Note: the PDK is modified. The flow below ran on ASAP7 with modified .lib files, in which the cells' delays, pin capacitances and power were randomly rescaled. The results are therefore not those of the original ASAP7. The other PDK files (.lef, .gds, wire RC) are unchanged.

===== src/rtl/fetch_stage.sv =====
// Instruction-fetch stage: PC, instruction-memory addressing and the IF/ID register,
// with stall hold, EX/ID redirects and program-exit (halt word) handling.
module fetch_stage #(
    parameter logic [15:0] RESET_PC  = 16'h0000,
    parameter logic [15:0] HALT_WORD = 16'hFFFF
) (
    input  logic        clk,
    input  logic        rst,
    output logic [15:0] imem_addr,
    input  logic [15:0] imem_data,
    input  logic        stall,
    input  logic        redirect_id,
    input  logic [15:0] redirect_id_pc,
    input  logic        redirect_ex,
    input  logic [15:0] redirect_ex_pc,
    output logic [15:0] ifid_instr,
    output logic [15:0] ifid_pc,
    output logic [15:0] ifid_pc_plus1,
    output logic        ifid_valid,
    output logic        halted,
    output logic [15:0] fetch_count
);

    typedef enum logic [1:0] {
        RUN      = 2'd0,
        HALTPEND = 2'd1,
        HALTED   = 2'd2
    } state_t;

    typedef struct packed {
        logic [15:0] instr;
        logic [15:0] pc;
        logic [15:0] pc_plus1;
        logic        valid;
    } ifid_t;

    localparam ifid_t IFID_BUBBLE = '{instr: 16'h0000, pc: 16'h0000, pc_plus1: 16'h0000, valid: 1'b0};

    // Saturating increment so the fetch counter sticks at its maximum.
    function automatic logic [15:0] sat_inc(input logic [15:0] value);
        logic [15:0] result;
        if (value == 16'hFFFF) begin
            result = value;
        end else begin
            result = value + 16'd1;
        end
        return result;
    endfunction

    state_t      state_r;
    logic [15:0] pc_r;
    ifid_t       ifid_r;
    logic        halted_r;
    logic [15:0] count_r;

    logic        redirect_s;
    logic [15:0] redirect_pc_s;
    logic [15:0] pc_inc_s;
    logic        is_halt_s;
    ifid_t       capture_s;

    // Redirect arbitration (EX beats ID) and the candidate IF/ID capture.
    always_comb begin
        redirect_s    = redirect_ex | redirect_id;
        redirect_pc_s = redirect_id_pc;
        if (redirect_ex) begin
            redirect_pc_s = redirect_ex_pc;
        end else begin
            redirect_pc_s = redirect_id_pc;
        end
        pc_inc_s           = pc_r + 16'd1;
        is_halt_s          = (imem_data == HALT_WORD);
        capture_s.instr    = imem_data;
        capture_s.pc       = pc_r;
        capture_s.pc_plus1 = pc_inc_s;
        capture_s.valid    = 1'b1;
    end

    // Fetch state machine: PC, IF/ID register, halt flag and fetch counter.
    always_ff @(posedge clk) begin
        if (rst) begin
            state_r  <= RUN;
            pc_r     <= RESET_PC;
            ifid_r   <= IFID_BUBBLE;
            halted_r <= 1'b0;
            count_r  <= 16'h0000;
        end else begin
            case (state_r)
                RUN: begin
                    if (redirect_s) begin
                        pc_r   <= redirect_pc_s;
                        ifid_r <= IFID_BUBBLE;
                    end else if (stall) begin
                        pc_r   <= pc_r;
                        ifid_r <= ifid_r;
                    end else begin
                        ifid_r  <= capture_s;
                        count_r <= sat_inc(count_r);
                        // The halt word parks the PC so nothing past it is fetched.
                        if (is_halt_s) begin
                            state_r <= HALTPEND;
                        end else begin
                            pc_r <= pc_inc_s;
                        end
                    end
                end
                HALTPEND: begin
                    if (redirect_s) begin
                        pc_r    <= redirect_pc_s;
                        ifid_r  <= IFID_BUBBLE;
                        state_r <= RUN;
                    end else if (stall) begin
                        ifid_r <= ifid_r;
                    end else begin
                        ifid_r   <= IFID_BUBBLE;
                        halted_r <= 1'b1;
                        state_r  <= HALTED;
                    end
                end
                HALTED: begin
                    state_r <= HALTED;
                end
                default: begin
                    state_r <= RUN;
                    ifid_r  <= IFID_BUBBLE;
                end
            endcase
        end
    end

    assign imem_addr     = pc_r;
    assign ifid_instr    = ifid_r.instr;
    assign ifid_pc       = ifid_r.pc;
    assign ifid_pc_plus1 = ifid_r.pc_plus1;
    assign ifid_valid    = ifid_r.valid;
    assign halted        = halted_r;
    assign fetch_count   = count_r;

endmodule


===== config.mk =====
export PLATFORM = asap7
export DESIGN_NAME = fetch_stage
export DESIGN_NICKNAME = d
export VERILOG_FILES = /design/src/rtl/fetch_stage.sv
export SDC_FILE = /design/constraint.sdc
export NUM_CORES = 1
export LEC_CHECK = 0
export ABC_AREA = 0
export BC_NLDM_LIB_FILES = /design/modified/asap7sc7p5t_AO_RVT_FF_nldm_211120.lib /design/modified/asap7sc7p5t_INVBUF_RVT_FF_nldm_220122.lib /design/modified/asap7sc7p5t_OA_RVT_FF_nldm_211120.lib /design/modified/asap7sc7p5t_SIMPLE_RVT_FF_nldm_211120.lib /design/modified/asap7sc7p5t_SEQ_RVT_FF_nldm_220123.lib
export BUFFER_PORTS_ARGS = -buffer_cell BUFx2_ASAP7_75t_R
export CAP_MARGIN = 30
export CORE_ASPECT_RATIO = 0.9
export CORE_MARGIN = 1.2
export CORE_UTILIZATION = 45
export CORNER = BC
export DETAILED_ROUTE_END_ITERATION = 8
export GPL_TIMING_DRIVEN = 0
export PLACE_DENSITY = 0.73
export SLEW_MARGIN = 20
export SYNTH_ARGS = -nofsm -noshare
export SYNTH_HDL_FRONTEND = slang
export SYNTH_SLANG_ARGS = --single-unit

===== constraint.sdc =====
# times in ps, capacitances in fF
create_clock -name clk -period 292 [get_ports clk]
set_input_delay 58.4 -clock clk [delete_from_list [all_inputs] [get_ports clk]]
set_output_delay 58.4 -clock clk [all_outputs]
set_load 2 [all_outputs]

===== asap7_excerpts/config.mk =====
# Excerpt of asap7/config.mk
# The design's config.mk overrides what is set with ?=.
export DONT_USE_CELLS          = *x1p*_ASAP7* *xp*_ASAP7*
export DONT_USE_CELLS          += SDF* ICG*
export IO_PLACER_H             ?= M4
export IO_PLACER_V             ?= M5
export PLACE_DENSITY ?= 0.60
export MIN_ROUTING_LAYER       ?= M2
export MIN_CLK_ROUTING_LAYER   ?= M4
export MAX_ROUTING_LAYER       ?= M7

===== asap7_excerpts/tech.lef =====
# Excerpt of asap7/lef/asap7_tech_1x_201209.lef
LAYER M1
  TYPE ROUTING ;
  DIRECTION VERTICAL ;
  PITCH 0.036 ;
  WIDTH 0.018 ;
END M1
LAYER M2
  TYPE ROUTING ;
  DIRECTION HORIZONTAL ;
  WIDTH 0.018 ;
  PITCH 0.045 0.036 ;
END M2
LAYER M3
  TYPE ROUTING ;
  DIRECTION VERTICAL ;
  PITCH 0.036 ;
  WIDTH 0.018 ;
END M3
LAYER M4
  TYPE ROUTING ;
  DIRECTION HORIZONTAL ;
  PITCH 0.048 ;
  WIDTH 0.024 ;
END M4
LAYER M5
  TYPE ROUTING ;
  DIRECTION VERTICAL ;
  PITCH 0.048 ;
  WIDTH 0.024 ;
END M5
LAYER M6
  TYPE ROUTING ;
  DIRECTION HORIZONTAL ;
  PITCH 0.064 ;
  WIDTH 0.032 ;
END M6
LAYER M7
  TYPE ROUTING ;
  DIRECTION VERTICAL ;
  PITCH 0.064 ;
  WIDTH 0.032 ;
  TYPE ROUTING ;
  DIRECTION VERTICAL ;
END M7
# Excerpt of asap7/lef/asap7sc7p5t_28_R_1x_220121a.lef
SITE asap7sc7p5t
  CLASS CORE ;
  SIZE 0.054 BY 0.270 ;
END asap7sc7p5t

===== asap7_excerpts/setRC.tcl =====
# Excerpt of asap7/setRC.tcl
# Resistance in kohm and capacitance in fF, per um of wire. Final timing uses extracted values instead.
set_layer_rc -layer M2 -resistance 4.62311E-02 -capacitance 1.84542E-01
set_layer_rc -layer M3 -resistance 3.63251E-02 -capacitance 1.53955E-01
set_layer_rc -layer M4 -resistance 2.03083E-02 -capacitance 1.89434E-01
set_layer_rc -layer M5 -resistance 1.93005E-02 -capacitance 1.71593E-01
set_layer_rc -layer M6 -resistance 1.18619E-02 -capacitance 1.76146E-01
set_layer_rc -layer M7 -resistance 1.25311E-02 -capacitance 1.47030E-01
set_wire_rc -signal -resistance 3.23151E-02 -capacitance 1.73323E-01
set_wire_rc -clock -resistance 5.13971E-02 -capacitance 1.44549E-01

===== asap7_excerpts/modified/cells.lib =====
/* modified .lib: these are not the original PDK's values */
/* Excerpt of the modified library that the flow read. It holds, for a selection of cell families,
   the type with the most instances after synthesis of the first run. It also covers part of the
   worst setup path after layout of the first run. Delay tables are given for some arcs of that
   path, cut to the rows and columns near its slews and loads. Where several tables fit an arc's
   edges, the slowest sets its delay; tables that set no delay on this path are left out. Further
   tables are examples, with their first few index points only. Units and nominal conditions, the
   same in each file, are given once. Other cells, attributes and tables are omitted. */
/* /design/modified/asap7sc7p5t_AO_RVT_FF_nldm_211120.lib (modified) */
library (asap7sc7p5t_AO_RVT_FF_nldm_211120) {
  delay_model : table_lookup;
  capacitive_load_unit (1,ff);
  leakage_power_unit : "1pW";
  time_unit : "1ps";
  voltage_unit : "1V";
  nom_voltage : 0.77;
  lu_table_template (delay_template_7x7_x1) {
    variable_1 : input_net_transition;
    variable_2 : total_output_net_capacitance;
  }
  cell (AO21x1_ASAP7_75t_R) {
    area : 0.08748;
    leakage_power () {
      value : 160.75;
    }
    pin (Y) {
      direction : output;
      function : "(A1 * A2) + (B)";
      max_capacitance : 46.08;
    }
    pin (A1) {
      direction : input;
      capacitance : 0.539407;
    }
    pin (A2) {
      direction : input;
      capacitance : 0.551731;
    }
    pin (B) {
      direction : input;
      capacitance : 0.551983;
    }
  }
  cell (AO32x1_ASAP7_75t_R) {
    area : 0.11664;
    pin (Y) {
      direction : output;
      function : "(A1 * A2 * A3) + (B1 * B2)";
      max_capacitance : 46.08;
      timing () {
        related_pin : "A3";
        timing_sense : positive_unate;
        timing_type : combinational;
        when : "(A1 * A2 * B1 * !B2)";
        cell_rise (delay_template_7x7_x1) {
          index_1 ("20, 40");
          index_2 ("0.72, 1.44");
          values ( \
            "19.7489, 22.4936", \
            "21.6767, 24.4638" \
          );
        }
      }
    }
    pin (A1) {
      direction : input;
      capacitance : 0.483662;
    }
    pin (A2) {
      direction : input;
      capacitance : 0.408671;
    }
    pin (A3) {
      direction : input;
      capacitance : 0.45018;
    }
    pin (B1) {
      direction : input;
      capacitance : 0.422741;
    }
    pin (B2) {
      direction : input;
      capacitance : 0.385487;
    }
  }
}
/* /design/modified/asap7sc7p5t_INVBUF_RVT_FF_nldm_220122.lib (modified) */
library (asap7sc7p5t_INVBUF_RVT_FF_nldm_211120) {
  lu_table_template (delay_template_7x7_x1) {
    variable_1 : input_net_transition;
    variable_2 : total_output_net_capacitance;
  }
  power_lut_template (power_template_7x7_x1) {
    variable_1 : input_transition_time;
    variable_2 : total_output_net_capacitance;
  }
  cell (BUFx2_ASAP7_75t_R) {
    area : 0.0729;
    leakage_power () {
      value : 143.515;
    }
    pin (Y) {
      direction : output;
      function : "A";
      max_capacitance : 92.16;
    }
    pin (A) {
      direction : input;
      capacitance : 0.513567;
    }
  }
  cell (BUFx6f_ASAP7_75t_R) {
    area : 0.1458;
    pin (Y) {
      direction : output;
      function : "A";
      max_capacitance : 184.32;
      timing () {
        related_pin : "A";
        timing_sense : positive_unate;
        timing_type : combinational;
        cell_rise (delay_template_7x7_x1) {
          index_1 ("10, 20");
          index_2 ("2.88, 5.76, 11.52");
          values ( \
            "18.2399, 20.6568, 24.8209", \
            "21.8653, 24.3101, 28.4923" \
          );
        }
        cell_fall (delay_template_7x7_x1) {
          index_1 ("5, 10, 20");
          index_2 ("2.88, 5.76, 11.52, 23.04");
          values ( \
            "16.6768, 19.009, 22.9282, 29.8807", \
            "19.1121, 21.4273, 25.3754, 32.3139", \
            "23.5101, 25.8611, 29.7369, 36.6715" \
          );
        }
      }
    }
    pin (A) {
      direction : input;
      capacitance : 1.18651;
    }
  }
  cell (INVx1_ASAP7_75t_R) {
    area : 0.04374;
    leakage_power () {
      value : 45.3365;
    }
    pin (Y) {
      direction : output;
      function : "!A";
      max_capacitance : 46.08;
      timing () {
        related_pin : "A";
        timing_sense : negative_unate;
        timing_type : combinational;
        cell_rise (delay_template_7x7_x1) {
          index_1 ("5, 10, 20");
          index_2 ("0.72, 1.44");
          values ( \
            "6.8984, 9.52142", \
            "8.86151, 11.755", \
            "11.6397, 15.4832" \
          );
        }
      }
      internal_power () {
        related_pin : "A";
        rise_power (power_template_7x7_x1) {
          index_1 ("5, 10, 20");
          index_2 ("0.72, 1.44");
          values ( \
            "0.0967907, 0.0996855", \
            "0.0931928, 0.094935", \
            "0.0944496, 0.0951303" \
          );
        }
      }
    }
    pin (A) {
      direction : input;
      capacitance : 0.704227;
    }
  }
}
/* /design/modified/asap7sc7p5t_OA_RVT_FF_nldm_211120.lib (modified) */
library (asap7sc7p5t_OA_RVT_FF_nldm_211120) {
  lu_table_template (delay_template_7x7_x1) {
    variable_1 : input_net_transition;
    variable_2 : total_output_net_capacitance;
  }
  cell (OA21x2_ASAP7_75t_R) {
    area : 0.10206;
    leakage_power () {
      value : 159.831;
    }
    pin (Y) {
      direction : output;
      function : "(A1 * B) + (A2 * B)";
      max_capacitance : 92.16;
    }
    pin (A1) {
      direction : input;
      capacitance : 0.451401;
    }
    pin (A2) {
      direction : input;
      capacitance : 0.473398;
    }
    pin (B) {
      direction : input;
      capacitance : 0.464514;
    }
  }
  cell (OAI21x1_ASAP7_75t_R) {
    area : 0.11664;
    pin (Y) {
      direction : output;
      function : "(!A1 * !A2) + (!B)";
      max_capacitance : 46.08;
      timing () {
        related_pin : "B";
        timing_sense : negative_unate;
        timing_type : combinational;
        when : "(!A1 * A2)";
        cell_rise (delay_template_7x7_x1) {
          index_1 ("10, 20");
          index_2 ("0.72, 1.44");
          values ( \
            "8.0208, 9.83772", \
            "10.4378, 12.9091" \
          );
        }
      }
    }
    pin (A1) {
      direction : input;
      capacitance : 0.904623;
    }
    pin (A2) {
      direction : input;
      capacitance : 0.787612;
    }
    pin (B) {
      direction : input;
      capacitance : 1.00659;
    }
  }
}
/* /design/modified/asap7sc7p5t_SIMPLE_RVT_FF_nldm_211120.lib (modified) */
library (asap7sc7p5t_SIMPLE_RVT_FF_nldm_250407) {
  lu_table_template (delay_template_7x7) {
    variable_1 : input_net_transition;
    variable_2 : total_output_net_capacitance;
  }
  power_lut_template (power_template_7x7) {
    variable_1 : input_transition_time;
    variable_2 : total_output_net_capacitance;
  }
  cell (AND2x2_ASAP7_75t_R) {
    area : 0.08748;
    cell_leakage_power : 197.401;
    leakage_power () {
      value : 197.401;
    }
    pin (Y) {
      direction : output;
      function : "(A * B)";
      max_capacitance : 92.16;
      timing () {
        related_pin : "A";
        timing_sense : positive_unate;
        timing_type : combinational;
        cell_rise (delay_template_7x7) {
          index_1 ("5, 10");
          index_2 ("1.44, 2.88, 5.76");
          values ( \
            "18.1782, 21.2908, 26.6601", \
            "19.3915, 22.5012, 27.8634" \
          );
        }
      }
      internal_power () {
        related_pin : "B";
        rise_power (power_template_7x7) {
          index_1 ("5, 10, 20");
          index_2 ("1.44, 2.88, 5.76");
          values ( \
            "0.363809, 0.375958, 0.387651", \
            "0.358307, 0.368927, 0.381803", \
            "0.351384, 0.357953, 0.371745" \
          );
        }
      }
    }
    pin (A) {
      direction : input;
      capacitance : 0.520285;
    }
    pin (B) {
      direction : input;
      capacitance : 0.53085;
    }
  }
  cell (NAND2x1_ASAP7_75t_R) {
    area : 0.08748;
    cell_leakage_power : 151.157;
    leakage_power () {
      value : 151.157;
    }
    pin (Y) {
      direction : output;
      function : "(!A) + (!B)";
      max_capacitance : 46.08;
      timing () {
        related_pin : "A";
        timing_sense : negative_unate;
        timing_type : combinational;
        cell_rise (delay_template_7x7) {
          index_1 ("5, 10, 20");
          index_2 ("0.72, 1.44");
          values ( \
            "7.057, 8.87905", \
            "8.54852, 10.3815", \
            "11.1878, 13.3687" \
          );
        }
      }
    }
    pin (A) {
      direction : input;
      capacitance : 0.776866;
    }
    pin (B) {
      direction : input;
      capacitance : 0.777996;
    }
  }
  cell (NOR2x1_ASAP7_75t_R) {
    area : 0.08748;
    cell_leakage_power : 109.636;
    leakage_power () {
      value : 109.636;
    }
    pin (Y) {
      direction : output;
      function : "(!A * !B)";
      max_capacitance : 46.08;
      timing () {
        related_pin : "A";
        timing_sense : negative_unate;
        timing_type : combinational;
        cell_rise (delay_template_7x7) {
          index_1 ("5, 10");
          index_2 ("0.72, 1.44");
          values ( \
            "11.1204, 14.2165", \
            "13.1178, 16.3128" \
          );
        }
      }
    }
    pin (A) {
      direction : input;
      capacitance : 0.838869;
    }
    pin (B) {
      direction : input;
      capacitance : 0.850226;
    }
  }
  cell (OR4x1_ASAP7_75t_R) {
    area : 0.10206;
    cell_leakage_power : 131.8;
    leakage_power () {
      value : 131.8;
    }
    pin (Y) {
      direction : output;
      function : "(A) + (B) + (C) + (D)";
      max_capacitance : 46.08;
    }
    pin (A) {
      direction : input;
      capacitance : 0.538683;
    }
    pin (B) {
      direction : input;
      capacitance : 0.503189;
    }
    pin (C) {
      direction : input;
      capacitance : 0.502114;
    }
    pin (D) {
      direction : input;
      capacitance : 0.516963;
    }
  }
  cell (OR5x1_ASAP7_75t_R) {
    area : 0.11664;
    pin (Y) {
      direction : output;
      function : "(A) + (B) + (C) + (D) + (E)";
      max_capacitance : 46.08;
      timing () {
        related_pin : "A";
        timing_sense : positive_unate;
        timing_type : combinational;
        cell_fall (delay_template_7x7) {
          index_1 ("10, 20, 40");
          index_2 ("0.72, 1.44");
          values ( \
            "31.2424, 35.0924", \
            "34.2792, 38.1283", \
            "40.3233, 44.2416" \
          );
        }
      }
      timing () {
        related_pin : "D";
        timing_sense : positive_unate;
        timing_type : combinational;
        cell_fall (delay_template_7x7) {
          index_1 ("5, 10, 20");
          index_2 ("0.72, 1.44");
          values ( \
            "37.5286, 41.3701", \
            "38.658, 42.5017", \
            "40.6585, 44.5021" \
          );
        }
      }
    }
    pin (A) {
      direction : input;
      capacitance : 0.465219;
    }
    pin (B) {
      direction : input;
      capacitance : 0.428432;
    }
    pin (C) {
      direction : input;
      capacitance : 0.426789;
    }
    pin (D) {
      direction : input;
      capacitance : 0.427122;
    }
    pin (E) {
      direction : input;
      capacitance : 0.460552;
    }
  }
  cell (XNOR2x2_ASAP7_75t_R) {
    area : 0.16038;
    cell_leakage_power : 169.802;
    leakage_power () {
      value : 169.802;
    }
    pin (Y) {
      direction : output;
      function : "(A * B) + (!A * !B)";
      max_capacitance : 92.16;
      timing () {
        related_pin : "A";
        timing_sense : non_unate;
        timing_type : combinational;
        cell_rise (delay_template_7x7) {
          index_1 ("5, 10, 20");
          index_2 ("1.44, 2.88");
          values ( \
            "19.4912, 21.6225", \
            "20.5773, 22.7137", \
            "22.4781, 24.6118" \
          );
        }
      }
    }
    pin (A) {
      direction : input;
      capacitance : 0.844147;
    }
    pin (B) {
      direction : input;
      capacitance : 0.791185;
    }
  }
}
/* /design/modified/asap7sc7p5t_SEQ_RVT_FF_nldm_220123.lib (modified) */
library (asap7sc7p5t_SEQ_RVT_FF_nldm_220123) {
  lu_table_template (delay_template_7x7) {
    variable_1 : input_net_transition;
    variable_2 : total_output_net_capacitance;
  }
  power_lut_template (passive_power_template_7x1) {
    variable_1 : input_transition_time;
  }
  cell (DFFHQNx1_ASAP7_75t_R) {
    area : 0.2916;
    leakage_power () {
      value : 305.917;
    }
    pin (QN) {
      direction : output;
      function : "IQN";
      max_capacitance : 46.08;
      timing () {
        related_pin : "CLK";
        timing_sense : non_unate;
        timing_type : rising_edge;
        cell_fall (delay_template_7x7) {
          index_1 ("20, 40");
          index_2 ("0.72, 1.44");
          values ( \
            "34.2733, 37.6311", \
            "37.9696, 41.317" \
          );
        }
      }
    }
    pin (CLK) {
      direction : input;
      capacitance : 0.381067;
      internal_power () {
        when : "(!D * !QN)";
        fall_power (passive_power_template_7x1) {
          index_1 ("5, 10");
          values ( \
            "0.540154, 0.535794" \
          );
        }
      }
    }
    pin (D) {
      direction : input;
      capacitance : 0.453585;
    }
    ff (IQN,IQNN) {
      clocked_on : "CLK";
      next_state : "!D";
    }
  }
}

(results with the modified .lib)
# [Use of the excerpt's cells after synthesis of the first run]
[synth_cell_usage] cell_type="INVx1" count=92 area_um2=4.024
[synth_cell_usage] cell_type="DFFHQNx1" count=84 area_um2=24.494
[synth_cell_usage] cell_type="AND2x2" count=45 area_um2=3.937
[synth_cell_usage] cell_type="BUFx2" count=43 area_um2=3.135
[synth_cell_usage] cell_type="NOR2x1" count=37 area_um2=3.237
[synth_cell_usage] cell_type="OA21x2" count=35 area_um2=3.572
[synth_cell_usage] cell_type="AO21x1" count=28 area_um2=2.449
[synth_cell_usage] cell_type="NAND2x1" count=28 area_um2=2.449
[synth_cell_usage] cell_type="OR4x1" count=15 area_um2=1.531
[synth_cell_usage] cell_type="OAI21x1" count=12 area_um2=1.400
[synth_cell_usage] cell_type="XNOR2x2" count=11 area_um2=1.764
[synth_cell_usage] cell_type="AO32x1" count=10 area_um2=1.166
[synth_cell_usage] cell_type="BUFx6f" count=7 area_um2=1.021
[synth_cell_usage] cell_type="OR5x1" count=5 area_um2=0.583
[synth_cell_usage] cell_type="other types (20)" count=109 area_um2=12.728
[synth_cell_usage] cell_type="all cells" count=561 area_um2=67.491

# [Worst setup path after layout of the first run, arc by arc]
# Loads are pin plus wire capacitance. Wire resistance can move a delay away from a plain table lookup.
[layout_path_start] path_kind="register to register" launch_clock_arrival_ps=67.9
[layout_path_arcs] cell_type="DFFHQNx1" arc="CLK -> QN" edge_in_out="rise -> fall" wire_delay_in_ps=0.0 input_transition_ps=22.3 output_load_fF=1.20 arc_delay_ps=36.9 t_out_ps=104.9
[layout_path_arcs] cell_type="BUFx6f" arc="A -> Y" edge_in_out="fall -> fall" wire_delay_in_ps=0.0 input_transition_ps=14.8 output_load_fF=7.68 arc_delay_ps=24.3 t_out_ps=129.2
[layout_path_arcs] cell_type="OR5x1" arc="A -> Y" edge_in_out="fall -> fall" wire_delay_in_ps=1.3 input_transition_ps=15.9 output_load_fF=1.22 arc_delay_ps=35.7 t_out_ps=166.2
[layout_path_arcs] cell_type="BUFx6f" arc="A -> Y" edge_in_out="fall -> fall" wire_delay_in_ps=0.0 input_transition_ps=17.4 output_load_fF=5.49 arc_delay_ps=24.2 t_out_ps=190.4
[layout_path_arcs] cell_type="OR5x1" arc="E -> Y" edge_in_out="fall -> fall" wire_delay_in_ps=0.9 input_transition_ps=12.6 output_load_fF=1.24 arc_delay_ps=42.3 t_out_ps=233.7
[layout_path_arcs] cell_type="BUFx6f" arc="A -> Y" edge_in_out="fall -> fall" wire_delay_in_ps=0.1 input_transition_ps=17.5 output_load_fF=6.05 arc_delay_ps=24.6 t_out_ps=258.4
[layout_path_arcs] cell_type="OR5x1" arc="D -> Y" edge_in_out="fall -> fall" wire_delay_in_ps=1.0 input_transition_ps=13.3 output_load_fF=1.16 arc_delay_ps=41.6 t_out_ps=301.0
[layout_path_arcs] cell_type="OAI21x1" arc="B -> Y" edge_in_out="fall -> rise" wire_delay_in_ps=0.1 input_transition_ps=16.9 output_load_fF=0.66 arc_delay_ps=9.5 t_out_ps=310.7
[layout_path_arcs] cell_type="AO32x1" arc="A3 -> Y" edge_in_out="rise -> rise" wire_delay_in_ps=0.1 input_transition_ps=20.6 output_load_fF=1.28 arc_delay_ps=21.9 t_out_ps=332.6
[layout_path_arcs] cell_type="BUFx6f" arc="A -> Y" edge_in_out="rise -> rise" wire_delay_in_ps=0.1 input_transition_ps=13.7 output_load_fF=0.54 arc_delay_ps=17.6 t_out_ps=350.4
[layout_capture] t_arrival_ps=350.4 t_required_ps=355.8 slack_ps=5.4

(results with the modified .lib)
==> results.md, run 1 <==
- Comb power frac: roughly a fifth
- Reg2reg start: imem_addr[0]
- Critical path endpoint category: register
- Most used cell, CP: BUFx6f
- CTS tree: done
- Leakage dissipation: roughly 94 nW
- Post-synth top flop: DFFHQNx1
- Antenna Nets Post-Route: 0
- Clock Power Share: between 20 and 30%
- Worst setup SP type: register
- Hold Crit Start: stall
- Crit-path max FO: 9
- DRC: 0
- Tot Pwr: between 0.0006 and 0.0007 W
- DP HPWL: 1280 um
- Pre-CTS setup slack: -18.6 ps
- Syn Inst Count: 561
- Switching share of power: 30.1%
- Top post-synthesis cells by count: 92 x INVx1, 84 x DFFHQNx1, 45 x AND2x2
- Cell breakdown of the critical path: BUFx6f > OR5x1 > BUFx6f > OR5x1 > BUFx6f > OR5x1 > OAI21x1 > AO32x1 > BUFx6f
- CP max-delay cell: OR5x1
- Max VDD drop: between 3 and 4 mV
- Die height: about 14 um
- Area grow syn2layout: 20.2%
- Max Cap Violations: 0
- GR Util All Layers: 9.22%
- Max-slew headroom: 78.6%
- Syn_nets: roughly 600
- Clk slew on worst S/H paths: between 20 and 25 ps
- Int Pwr: just under 0.0005 W
- Initial drt markers: 92
- Post-synth top area cell: DFFHQNx1
- Skew-Pair Late Insertion Delay: around 70 ps
- Clock Tree Root: BUFx4
- Routed vias/inst: slightly below 7
- Net switching power: 0.000207 W
- Post-Route WL: about 1600 um
- FMAX: approximately 3.5 GHz
- CP arrival: 350 ps
- Fill cells: just over 800
- Final non-filler cell area: 81.1 um2
- Synth async-reset ratio: 0%
- Netlist Area Pre-Place: approximately 67 um2
- TritonCTS Buffers: 9
- Slew Limit Fails: 0
- Post-synth top area share: about 36%
- Fin nets: 760
- Final setup fails: 0
- Die Wd: 15.3 um
- Skew final: 3.53 ps
- Fin cells: approximately 800
- Seq/Total Area, Yosys: roughly 36%
- Hold WC Path Type: in -> reg
- Area after DPL: 79.6 um2
- Share of layout cells above drive strength 1: a little under half
- RSZ-0062 raised after global routing: false
- Status: finished clean
- Top-count cell post-synth: INVx1
- Least-Margin Pin Slew: 68.4 ps
- Warnings from Yosys: 1
- Overflow after GRT: 0
- Vias in the first global route: a little over 5000
- Period minus WS final: between 200 and 300 ps
- # IOs: between 100 and 150
- Row count: between 40 and 50
- Number of synthesized register bits: 84
- Pwr/cell area: 8500 nW/um2
- DR vias: 5497
- IO Port Bufs: 133
- Crit Path Class: reg -> reg
- Largest net degree at the start of global routing: 14
- First-pass GRT wire length: 2500 um
- Final Hold Fails: 0
- First-pass DRT Iterations: 4
- Final worst setup slack: between 5 and 6 ps
- Crit share post-route: between 90% and 100%
- Syn Area/Cell: between 0.1 and 0.15 um2
- H-tree Lvls: 3
- CP peak stage delay: about 42 ps
- Seq pwr share: just under 50%
- # diodes: 0
- Drt wl/cell: about 2.0 um
- Placed insts: 778
- Die footprint: 215 um2
- Hold_buf cts: 0
- Gpl congestion: between 0.5 and 0.6
- Yosys cell types: 34
- CTS Sinks: 84
- Bufs on Longest Clock Path: 2
- Top cells by area, synth: DFFHQNx1 36%, INVx1 6.0%, AND2x2 5.8%
- Data required, critical path: roughly 360 ps
- Initial Utilization: 46.3%
- Core Box Area: about 150 um2
- Crit. Startpoint: imem_addr[0]
==> worst max-delay path, delay by kind of cell (launching register included) <==
kind,cells,cell delay [ps]
simple gates,3,120
flops,1,37
buf+inv,4,91
compound gates,2,31
==> worst paths after layout <==
kind                   end  slack, ps  depth (start not counted)
max          imem_addr[14]          5                          9
min             state_r[1]         25                          3
max reg2reg  imem_addr[14]          5                          9
min reg2reg         halted         35                          1
==> per-stage QoR <==
step / hold WS, ps / TNS, ps / util, %
CTS: 24.0 / 0 / 55.6
global placement: 33.9 / -283 / 54.6
global route: 23.5 / 0 / 55.7
detailed placement: 34.1 / -322 / 54.6
finish: 25.3 / 0 / 55.7
floorplan: 32.9 / 0 / -
==> cell families (layout without fill, tap and decap cells) <==
family,after synthesis,count (layout),synth area share [%]
AOI/OAI and AO/OA,134,134,22.7
xor gates and xnor gates,11,11,2.61
buffers and inverters,146,297,12.7
DFF,84,84,36.3
and+or+nand+nor,186,186,25.7
==> power groups by stage <==
stage                     clock [W]  sequential (W)  combinational [W]
after floorplan                   0        0.000352           0.000100
after global placement            0        0.000354           0.000143
after detailed placement          0        0.000354           0.000145
after CTS                  0.000208        0.000341           0.000145
after global routing       0.000220        0.000343           0.000150
final                      0.000205        0.000342           0.000143
==> area by class of cell <==
cell class              count  area, um2  share of cell area, %
inverters                  92       4.02                   4.96
repair buffers            136       9.96                   12.3
plain buffers              53       4.39                   5.41
clock inverters             5      0.292                  0.360
well taps                  84       2.45                   3.02
multi-input cells         331       34.4                   42.5
clock buffers              11       1.06                   1.31
flip-flops and latches     84       24.5                   30.2
==> placed cells by master (no fill, tap or decap) <==
cell | Yosys | layout
AO21x1 | 28 | 28
BUFx4 | 0 | 9
OA22x2 | 1 | 1
OA211x2 | 12 | 12
AND4x1 | 5 | 5
AND3x1 | 18 | 18
OR3x4 | 2 | 2
BUFx6f | 7 | 6
OR2x2 | 6 | 6
AO211x2 | 1 | 1
OR5x1 | 5 | 5
NOR3x1 | 5 | 5
OR2x4 | 1 | 1
AO221x1 | 1 | 1
AO32x1 | 10 | 10
OAI22x1 | 24 | 24
AND5x1 | 2 | 2
OR4x2 | 3 | 3
BUFx3 | 3 | 6
OR4x1 | 15 | 15
BUFx2 | 43 | 178
BUFx4f | 1 | 1
INVx2 | 0 | 1
OR3x1 | 13 | 13
NOR2x1 | 37 | 37
NAND2x1 | 28 | 28
OR3x2 | 1 | 1
OA21x2 | 35 | 35
AO22x1 | 2 | 2
AOI211x1 | 2 | 2
INVx3 | 0 | 2
INVx1 | 92 | 94
XNOR2x2 | 11 | 11
DFFHQNx1 | 84 | 84
AND2x2 | 45 | 45
OAI21x1 | 12 | 12
AOI21x1 | 6 | 6
==> metal layers <==
metal | vias to the layer above | wire (um) | track usage, %
M6 | 0 | 0 | 0
M4 | 77 | 173 | 3.39
M2 | 2923 | 639 | 21.1
M5 | 0 | 81 | 3.26
M1 | 2136 | - | -
M3 | 361 | 735 | 17.4
M7 | - | 0 | 0
==> flip-flops by register name, indices dropped and copies added (netlist names) <==
name / count
fetch_count: 16
halted: 1
ifid_instr: 16
ifid_pc: 16
ifid_pc_plus1: 16
ifid_valid: 1
imem_addr: 16
state_r: 2
==> repair_timing <==
action                                  in CTS  in global routing
endpoints found under the setup margin       0                  2
gates resized for setup                      0                  0
setup buffers                                0                  3
Note: power is estimated with default switching activity, not from simulation.
==> inputs of run 2 (changes only) <==
--- a/config.mk
+++ b/config.mk
@@ -11,11 +11,12 @@
 export CAP_MARGIN = 30
 export CORE_ASPECT_RATIO = 0.9
 export CORE_MARGIN = 1.2
-export CORE_UTILIZATION = 45
+export CORE_UTILIZATION = 49
 export CORNER = BC
 export DETAILED_ROUTE_END_ITERATION = 8
 export GPL_TIMING_DRIVEN = 0
-export PLACE_DENSITY = 0.73
+export PLACE_DENSITY = 0.78
+export RECOVER_POWER = 25
 export SLEW_MARGIN = 20
 export SYNTH_ARGS = -nofsm -noshare
 export SYNTH_HDL_FRONTEND = slang
(results with the modified .lib)
==> run 2 against run 1 <==
  * Cell area increased by 0.92%
  * Hold slack improved by 0.97 ps
  * Critical path type unchanged
  * Highest routed layer unchanged
  * Fmax up 0.19%
  * Power rose by 8.8%
  * Die area shrank 6.9%
  * Global-route usage grew 0.47 points
  * Sequential share of layout area is 0.27 points lower
  * Cell count unchanged
  * Sequential cell count is the same
  * Setup slack improved by 0.53 ps
  * Utilization grew 5.9 points
  * Critical path depth is 1 lower
  * Critical endpoint unchanged
==> results.md, run 2 (synthesized netlist as in run 1, its figures left out) <==
- WHS Path Cells: 3 (unchanged)
- CP arrival: 349 ps (was 350 ps)
- IO Port Bufs: 133 (unchanged)
- GR Util All Layers: 9.69% (was 9.22%)
- Aggregate negative setup slack: 0 ps (unchanged)
- Status: finished clean (unchanged)
- FMAX: 3.50 GHz (was 3.49 GHz)
- Initial Utilization: 50.8% (was 46.3%)
- Final Hold Fails: 0 (unchanged)
- Max-slew headroom: 78.5% (was 78.6%)
- Leakage dissipation: 95.3 nW (was 93.6 nW)
- Least-Margin Pin Slew: 68.7 ps (was 68.4 ps)
- Share of layout cells above drive strength 1: 45.5% (was 45.1%)
- Area grow syn2layout: 21.3% (was 20.2%)
- GRT M2 Usage: 21.3% (was 21.1%)
- DP HPWL: 1240 um (was 1280 um)
- Slew Limit Fails: 0 (unchanged)
- First-pass GRT wire length: 2440 um (was 2500 um)
- Die height: 13.5 um (was 14.0 um)
- Reg-to-Reg End: imem_addr[14] (unchanged)
- Largest net degree at the start of global routing: 15 (was 14)
- H-tree Lvls: 3 (unchanged)
- Reg2reg start: imem_addr[3] (was imem_addr[0])
- Clk slew on worst S/H paths: 23 ps (was 22 ps)
- Row count: 40 (was 42)
- Clock Tree Root: BUFx4 (unchanged)
- Final setup fails: 0 (unchanged)
- Worst Hold End: state_r[1] (unchanged)
- Die Wd: 14.8 um (was 15.3 um)
- RSZ-0062 raised after global routing: false (unchanged)
- Overflow after GRT: 0 (unchanged)
- Most frequent cells in the layout: 177 x BUFx2, 93 x INVx1, 84 x DFFHQNx1, 45 x AND2x2, 37 x NOR2x1 (was 178 x BUFx2, 94 x INVx1, 84 x DFFHQNx1, 45 x AND2x2, 37 x NOR2x1)
- Max Cap Violations: 0 (unchanged)
- DR vias: 5391 (was 5497)
- Data required, critical path: 354 ps (was 356 ps)
- R2R cell count: 8 (was 9)
- Skew final: 3.76 ps (was 3.53 ps)
- Max VDD drop: 3.13 mV (was 3.46 mV)
- Crit-path max FO: 7 (was 9)
- Period minus WS final: 286 ps (was 287 ps)
- Crit Path Class: reg -> reg (unchanged)
- Reg2reg setup slack: 6 ps (was 5 ps)
- Final non-filler cell area: 81.9 um2 (was 81.1 um2)
- Hold WC Path Type: in -> reg (unchanged)
- CTS tree: done (unchanged)
- Tot Pwr: 0.000750 W (was 0.000689 W)
- Bufs on Longest Clock Path: 2 (unchanged)
- Antenna Nets Post-Route: 0 (unchanged)
- # IOs: 135 (unchanged)
- First-pass DRT Iterations: 4 (unchanged)
- Gr busiest metal: M2 (unchanged)
- # diodes: 0 (unchanged)
- Initial drt markers: 75 (was 92)
- Fin nets: 764 (was 760)
- Critical path endpoint category: register (unchanged)
- Core Box Area: 133 um2 (was 146 um2)
- Worst setup SP type: register (unchanged)
- TritonCTS Buffers: 9 (unchanged)
- Commonest non-fill, non-tap cell in the layout: BUFx2 (unchanged)
- Resized cells post-CTS: 0 (unchanged)
- Pwr/cell area: 9160 nW/um2 (was 8500 nW/um2)
- DRC: 0 (unchanged)
- M3 Use GR: 17.8% (was 17.4%)
- CTS Sinks: 84 (unchanged)
- Crit share post-route: 98.0% (was 98.2%)
- Area after DPL: 79.5 um2 (was 79.6 um2)
- Post-Route WL: 1570 um (was 1630 um)
- Drt wl/cell: 1.98 um (was 2.05 um)
- Hold Crit Start: stall (unchanged)
- Vias in the first global route: 5129 (was 5122)
- Gpl congestion: 0.572 (was 0.568)
- Global-route M4 utilization: 5.31% (was 3.39%)
- Skew-Pair Late Insertion Delay: 69 ps (about the same)
- Routed vias/inst: 6.77 (was 6.91)
- Die footprint: 200 um2 (was 215 um2)
## run 2: changes by cell type in the layout (fill, tap and decap cells not counted)
| cell | delta |
|---|---|
| BUFx16f | +2 |
| INVx2 | +1 |
| INVx3 | -1 |
| BUFx2 | -1 |
| INVx1 | -1 |
| BUFx3 | +4 |
## run 2: what timing repair did
| action | 4_1_cts | 5_1_grt |
|---|---|---|
| endpoints found under the setup margin | 0 | 2 |
| hold buffers | 0 | 0 |
| setup buffers | 0 | 7 |
## run 2: per-stage QoR
step | worst slack, ps | hold WS [ps] | cells | utilization, %
after global routing | 1.99 | 22.4 | 796 | 61.6
after global placement | -18.7 | 33.8 | 774 | 59.8
after CTS | 2.69 | 24.0 | 790 | 61.2
after floorplan | 9.22 | 32.9 | 561 | -
after detailed placement | -18.2 | 34.3 | 774 | 59.8
final | 5.89 | 26.3 | 796 | 61.6
## run 2: worst max path at each step
stage	startpoint	endpoint
floorplan	imem_addr[1]	imem_addr[14]
global placement	imem_data[15]	imem_addr[1]
detailed placement	imem_data[4]	imem_addr[1]
CTS	imem_addr[1]	imem_addr[14]
global route	imem_addr[3]	imem_addr[14]
finish	imem_addr[3]	imem_addr[14]
## run 2: per-layer routing
| metal | wire length, um | part of all wire, % | vias up |
|---|---|---|---|
| M7 | 0 | 0 | - |
| M4 | 212 | 13 | 84 |
| M3 | 689 | 44 | 382 |
| M6 | 0 | 0 | 0 |
| M1 | - | - | 2144 |
| M5 | 83 | 5.3 | 0 |
| M2 | 589 | 37 | 2781 |
## run 2: final cells by class
cell class | count | area, um2
Sequential cell | 84 | 24.5
Tap cell | 80 | 2.33
Timing Repair Buffer | 140 | 10.3
Inverter | 92 | 4.02
Buffer | 53 | 4.39
Fill cell | 729 | 51.1
Multi-Input combinational cell | 331 | 34.4
Clock buffer | 12 | 1.63
Clock inverter | 4 | 0.233
## run 2: worst max-delay path: stages (launching register included)
cell and delay (ps):
DFFHQNx1 50, OR5x1 46, BUFx6f 24, OR5x1 43, BUFx6f 25, OR5x1 41, OAI21x1 9, AO32x1 22
BUFx6f 18
## run 2: where the power goes
group	internal, W	switching [W]
sequential	0.000330	0.0000119
clock	0.000137	0.000127
combinational	0.0000705	0.0000735
total	0.000538	0.000212
==> inputs of run 3 (changes only) <==
--- a/config.mk
+++ b/config.mk
@@ -9,13 +9,15 @@
 export BC_NLDM_LIB_FILES = /design/modified/asap7sc7p5t_AO_RVT_FF_nldm_211120.lib /design/modified/asap7sc7p5t_INVBUF_RVT_FF_nldm_220122.lib /design/modified/asap7sc7p5t_OA_RVT_FF_nldm_211120.lib /design/modified/asap7sc7p5t_SIMPLE_RVT_FF_nldm_211120.lib /design/modified/asap7sc7p5t_SEQ_RVT_FF_nldm_220123.lib
 export BUFFER_PORTS_ARGS = -buffer_cell BUFx2_ASAP7_75t_R
 export CAP_MARGIN = 30
+export CELL_PAD_IN_SITES_DETAIL_PLACEMENT = 0
+export CELL_PAD_IN_SITES_GLOBAL_PLACEMENT = 2
 export CORE_ASPECT_RATIO = 0.9
 export CORE_MARGIN = 1.2
-export CORE_UTILIZATION = 49
+export CORE_UTILIZATION = 30
 export CORNER = BC
 export DETAILED_ROUTE_END_ITERATION = 8
 export GPL_TIMING_DRIVEN = 0
-export PLACE_DENSITY = 0.78
+export PLACE_DENSITY_LB_ADDON = 0.1
 export RECOVER_POWER = 25
 export SLEW_MARGIN = 20
 export SYNTH_ARGS = -nofsm -noshare
(results with the modified .lib)
==> run 3 against run 2 <==
  * Cell area increased by 1.2%
  * Critical path depth increased by 1
  * Setup slack improved by 1.2 ps
  * Via count decreased by 0.15%
  * Clock skew increased by 0.14 ps
  * Combinational power about the same
  * Die area increased by 51%
  * Critical endpoint unchanged
  * Largest power group unchanged
==> results.md, run 3 (synthesized netlist as in run 1, its figures left out) <==
- Routed vias/inst: 6.57 (was 6.77)
- Crit. Startpoint: imem_addr[0] (was imem_addr[3])
- DP HPWL: 1460 um (was 1240 um)
- Clock Power Share: 36.9% (was 35.2%)
- Net switching power: 0.000228 W (was 0.000212 W)
- Crit Path Class: reg -> reg (unchanged)
- FMAX: 3.51 GHz (was 3.50 GHz)
- Least-Margin Pin Slew: 68.0 ps (was 68.7 ps)
- Worst setup SP type: register (unchanged)
- Most frequent cells in the layout: 176 x BUFx2, 93 x INVx1, 84 x DFFHQNx1, 45 x AND2x2, 37 x NOR2x1 (was 177 x BUFx2, 93 x INVx1, 84 x DFFHQNx1, 45 x AND2x2, 37 x NOR2x1)
- Pwr/cell area: 9350 nW/um2 (was 9160 nW/um2)
- H-tree Lvls: 3 (unchanged)
- Max VDD drop: 2.67 mV (was 3.13 mV)
- First-pass GRT wire length: 2850 um (was 2440 um)
- Clock Tree Root: BUFx4 (unchanged)
- Post-Route WL: 1880 um (was 1570 um)
- Tot Pwr: 0.000775 W (was 0.000750 W)
- Switching share of power: 29.4% (was 28.3%)
- RSZ-0062 raised after global routing: true (was false)
- Hold WC Path Type: in -> reg (unchanged)
- Reg2reg setup slack: 7 ps (was 6 ps)
- # IOs: 135 (unchanged)
- First-pass DRT Iterations: 4 (unchanged)
- CTS Sinks: 84 (unchanged)
- Crit share post-route: 97.6% (was 98.0%)
- Fin cells: 819 (was 796)
- Slew Limit Fails: 0 (unchanged)
- Comb power frac: 19.0% (was 19.2%)
- DR vias: 5383 (was 5391)
- Seq pwr share: 44.1% (was 45.6%)
- R2R cell count: 9 (was 8)
- Sequential cell area: 24.5 um2 (unchanged)
- GR Util All Layers: 7.58% (was 9.69%)
- Final setup fails: 0 (unchanged)
- Crit-path max FO: 9 (was 7)
- Status: finished clean (unchanged)
- # diodes: 0 (unchanged)
- Die Wd: 18.2 um (was 14.8 um)
- Final Hold Fails: 0 (unchanged)
- Area grow syn2layout: 22.8% (was 21.3%)
- IO Port Bufs: 133 (unchanged)
- Skew-Pair Late Insertion Delay: 70 ps (was 69 ps)
- Row count: 52 (was 40)
- Area of the multi-input gates: 34.6 um2 (was 34.4 um2)
- DRC: 0 (unchanged)
- Overflow after GRT: 0 (unchanged)
- Fill cells: 1207 (was 729)
- Skew final: 3.90 ps (was 3.76 ps)
- Core Box Area: 221 um2 (was 133 um2)
- Initial Utilization: 30.5% (was 50.8%)
- Initial drt markers: 113 (was 75)
- TritonCTS Buffers: 9 (unchanged)
- Period minus WS final: 285 ps (was 286 ps)
- Setup crit end: imem_addr[14] (unchanged)
- Hold_buf cts: 0 (unchanged)
- Data required, critical path: 364 ps (was 354 ps)
- Max-slew headroom: 78.7% (was 78.5%)
- Commonest non-fill, non-tap cell in the layout: BUFx2 (unchanged)
- WHS: 25.3 ps (was 26.3 ps)
- Share of layout cells above drive strength 1: 45.6% (was 45.5%)
- Reg-to-Reg End: imem_addr[14] (unchanged)
- Drt wl/cell: 2.29 um (was 1.98 um)
- Final core occ: 37.4% (was 61.6%)
- Max Cap Violations: 0 (unchanged)
- Vias in the first global route: 5230 (was 5129)
- Antenna Nets Post-Route: 0 (unchanged)
- Int Pwr: 0.000547 W (was 0.000538 W)
- Gpl congestion: 0.552 (was 0.572)
- Die height: 16.6 um (was 13.5 um)
- Largest net degree at the start of global routing: 16 (was 15)
- WHS Path Cells: 3 (unchanged)
- Critical path endpoint category: register (unchanged)
- CP arrival: 357 ps (was 349 ps)
- Leakage dissipation: 96.0 nW (was 95.3 nW)
- Die footprint: 303 um2 (was 200 um2)
- Fin nets: 763 (was 764)
- Bufs on Longest Clock Path: 2 (unchanged)
- CTS tree: done (unchanged)
- Placed insts: 798 (was 774)
- Clk slew on worst S/H paths: 26 ps (was 23 ps)
- Reg2reg start: imem_addr[0] (was imem_addr[3])
[run 3: cell types whose count changed in the layout (fill, tap and decap cells not counted)]
| cell | previous run | this run |
|---|---|---|
| BUFx2 | 177 | 176 |
| BUFx3 | 10 | 6 |
| BUFx4f | 1 | 2 |
| BUFx6f | 6 | 9 |
| INVx2 | 2 | 1 |
| INVx3 | 1 | 0 |
| INVx4 | 0 | 1 |
| INVx5 | 0 | 1 |
| NOR3x1 | 5 | 4 |
| NOR3x2 | 0 | 1 |
[run 3: power groups by stage]
| stage | Combinational (W) | Clock, W | Sequential, W |
|---|---|---|---|
| 3_3_place_gp | 0.000148 | 0 | 0.000354 |
| 5_1_grt | 0.000156 | 0.000304 | 0.000343 |
| 6_report | 0.000147 | 0.000286 | 0.000341 |
| 3_5_place_dp | 0.000148 | 0 | 0.000354 |
| 2_1_floorplan | 0.000100 | 0 | 0.000352 |
| 4_1_cts | 0.000148 | 0.000293 | 0.000341 |
[run 3: how the worst min path moves through the flow]
stage	start	endpoint
3_3_place_gp	halted	halted
6_report	stall	halted
3_5_place_dp	halted	halted
5_1_grt	stall	halted
4_1_cts	stall	state_r[1]
2_1_floorplan	halted	halted
[run 3: stage by stage]
stage / worst slack [ps] / setup TNS [ps] / cell area [um2]
after floorplan: 9.22 / 0 / 67.5
after global placement: -25.3 / -465 / 80.2
after detailed placement: -26.3 / -487 / 80.2
after CTS: 4.75 / 0 / 82.6
after global routing: -0.110 / -0.110 / 82.9
final: 7.11 / 0 / 82.9
[run 3: worst max-delay path, stage by stage (launching register included)]
cell      delay (ps)
DFFHQNx1          38
BUFx6f            24
OR5x1             39
BUFx6f            22
OR5x1             41
BUFx6f            24
OR3x1             34
AO211x2           20
AO32x1            24
BUFx6f            18
[run 3: cell type report]
cell class              count  area share [%]
clock buffers              12            2.06
inverters                  92            4.86
repair buffers            138            12.3
plain buffers              54            5.47
flip-flops and latches     84            29.6
multi-input cells         331            41.7
well taps                 104            3.66
clock inverters             4           0.352
[run 3: metal layers]
layer	up-vias	routed length (um)	part of all wire, %	track usage, %
M2	2859	821	44	18.1
M4	89	163	8.7	3.28
M1	2141	-	-	-
M3	294	808	43	13.6
M7	-	0	0	0
M6	0	0	0	0
M5	0	85	4.5	2.36
[run 3: what timing repair did]
| action | CTS | global route |
|---|---|---|
| setup endpoints to repair | 1 | 2 |
| setup buffers | 4 | 1 |
| gates resized for setup | 0 | 2 |
| endpoints found under the hold margin | 0 | 0 |
| pin swaps | 0 | 2 |
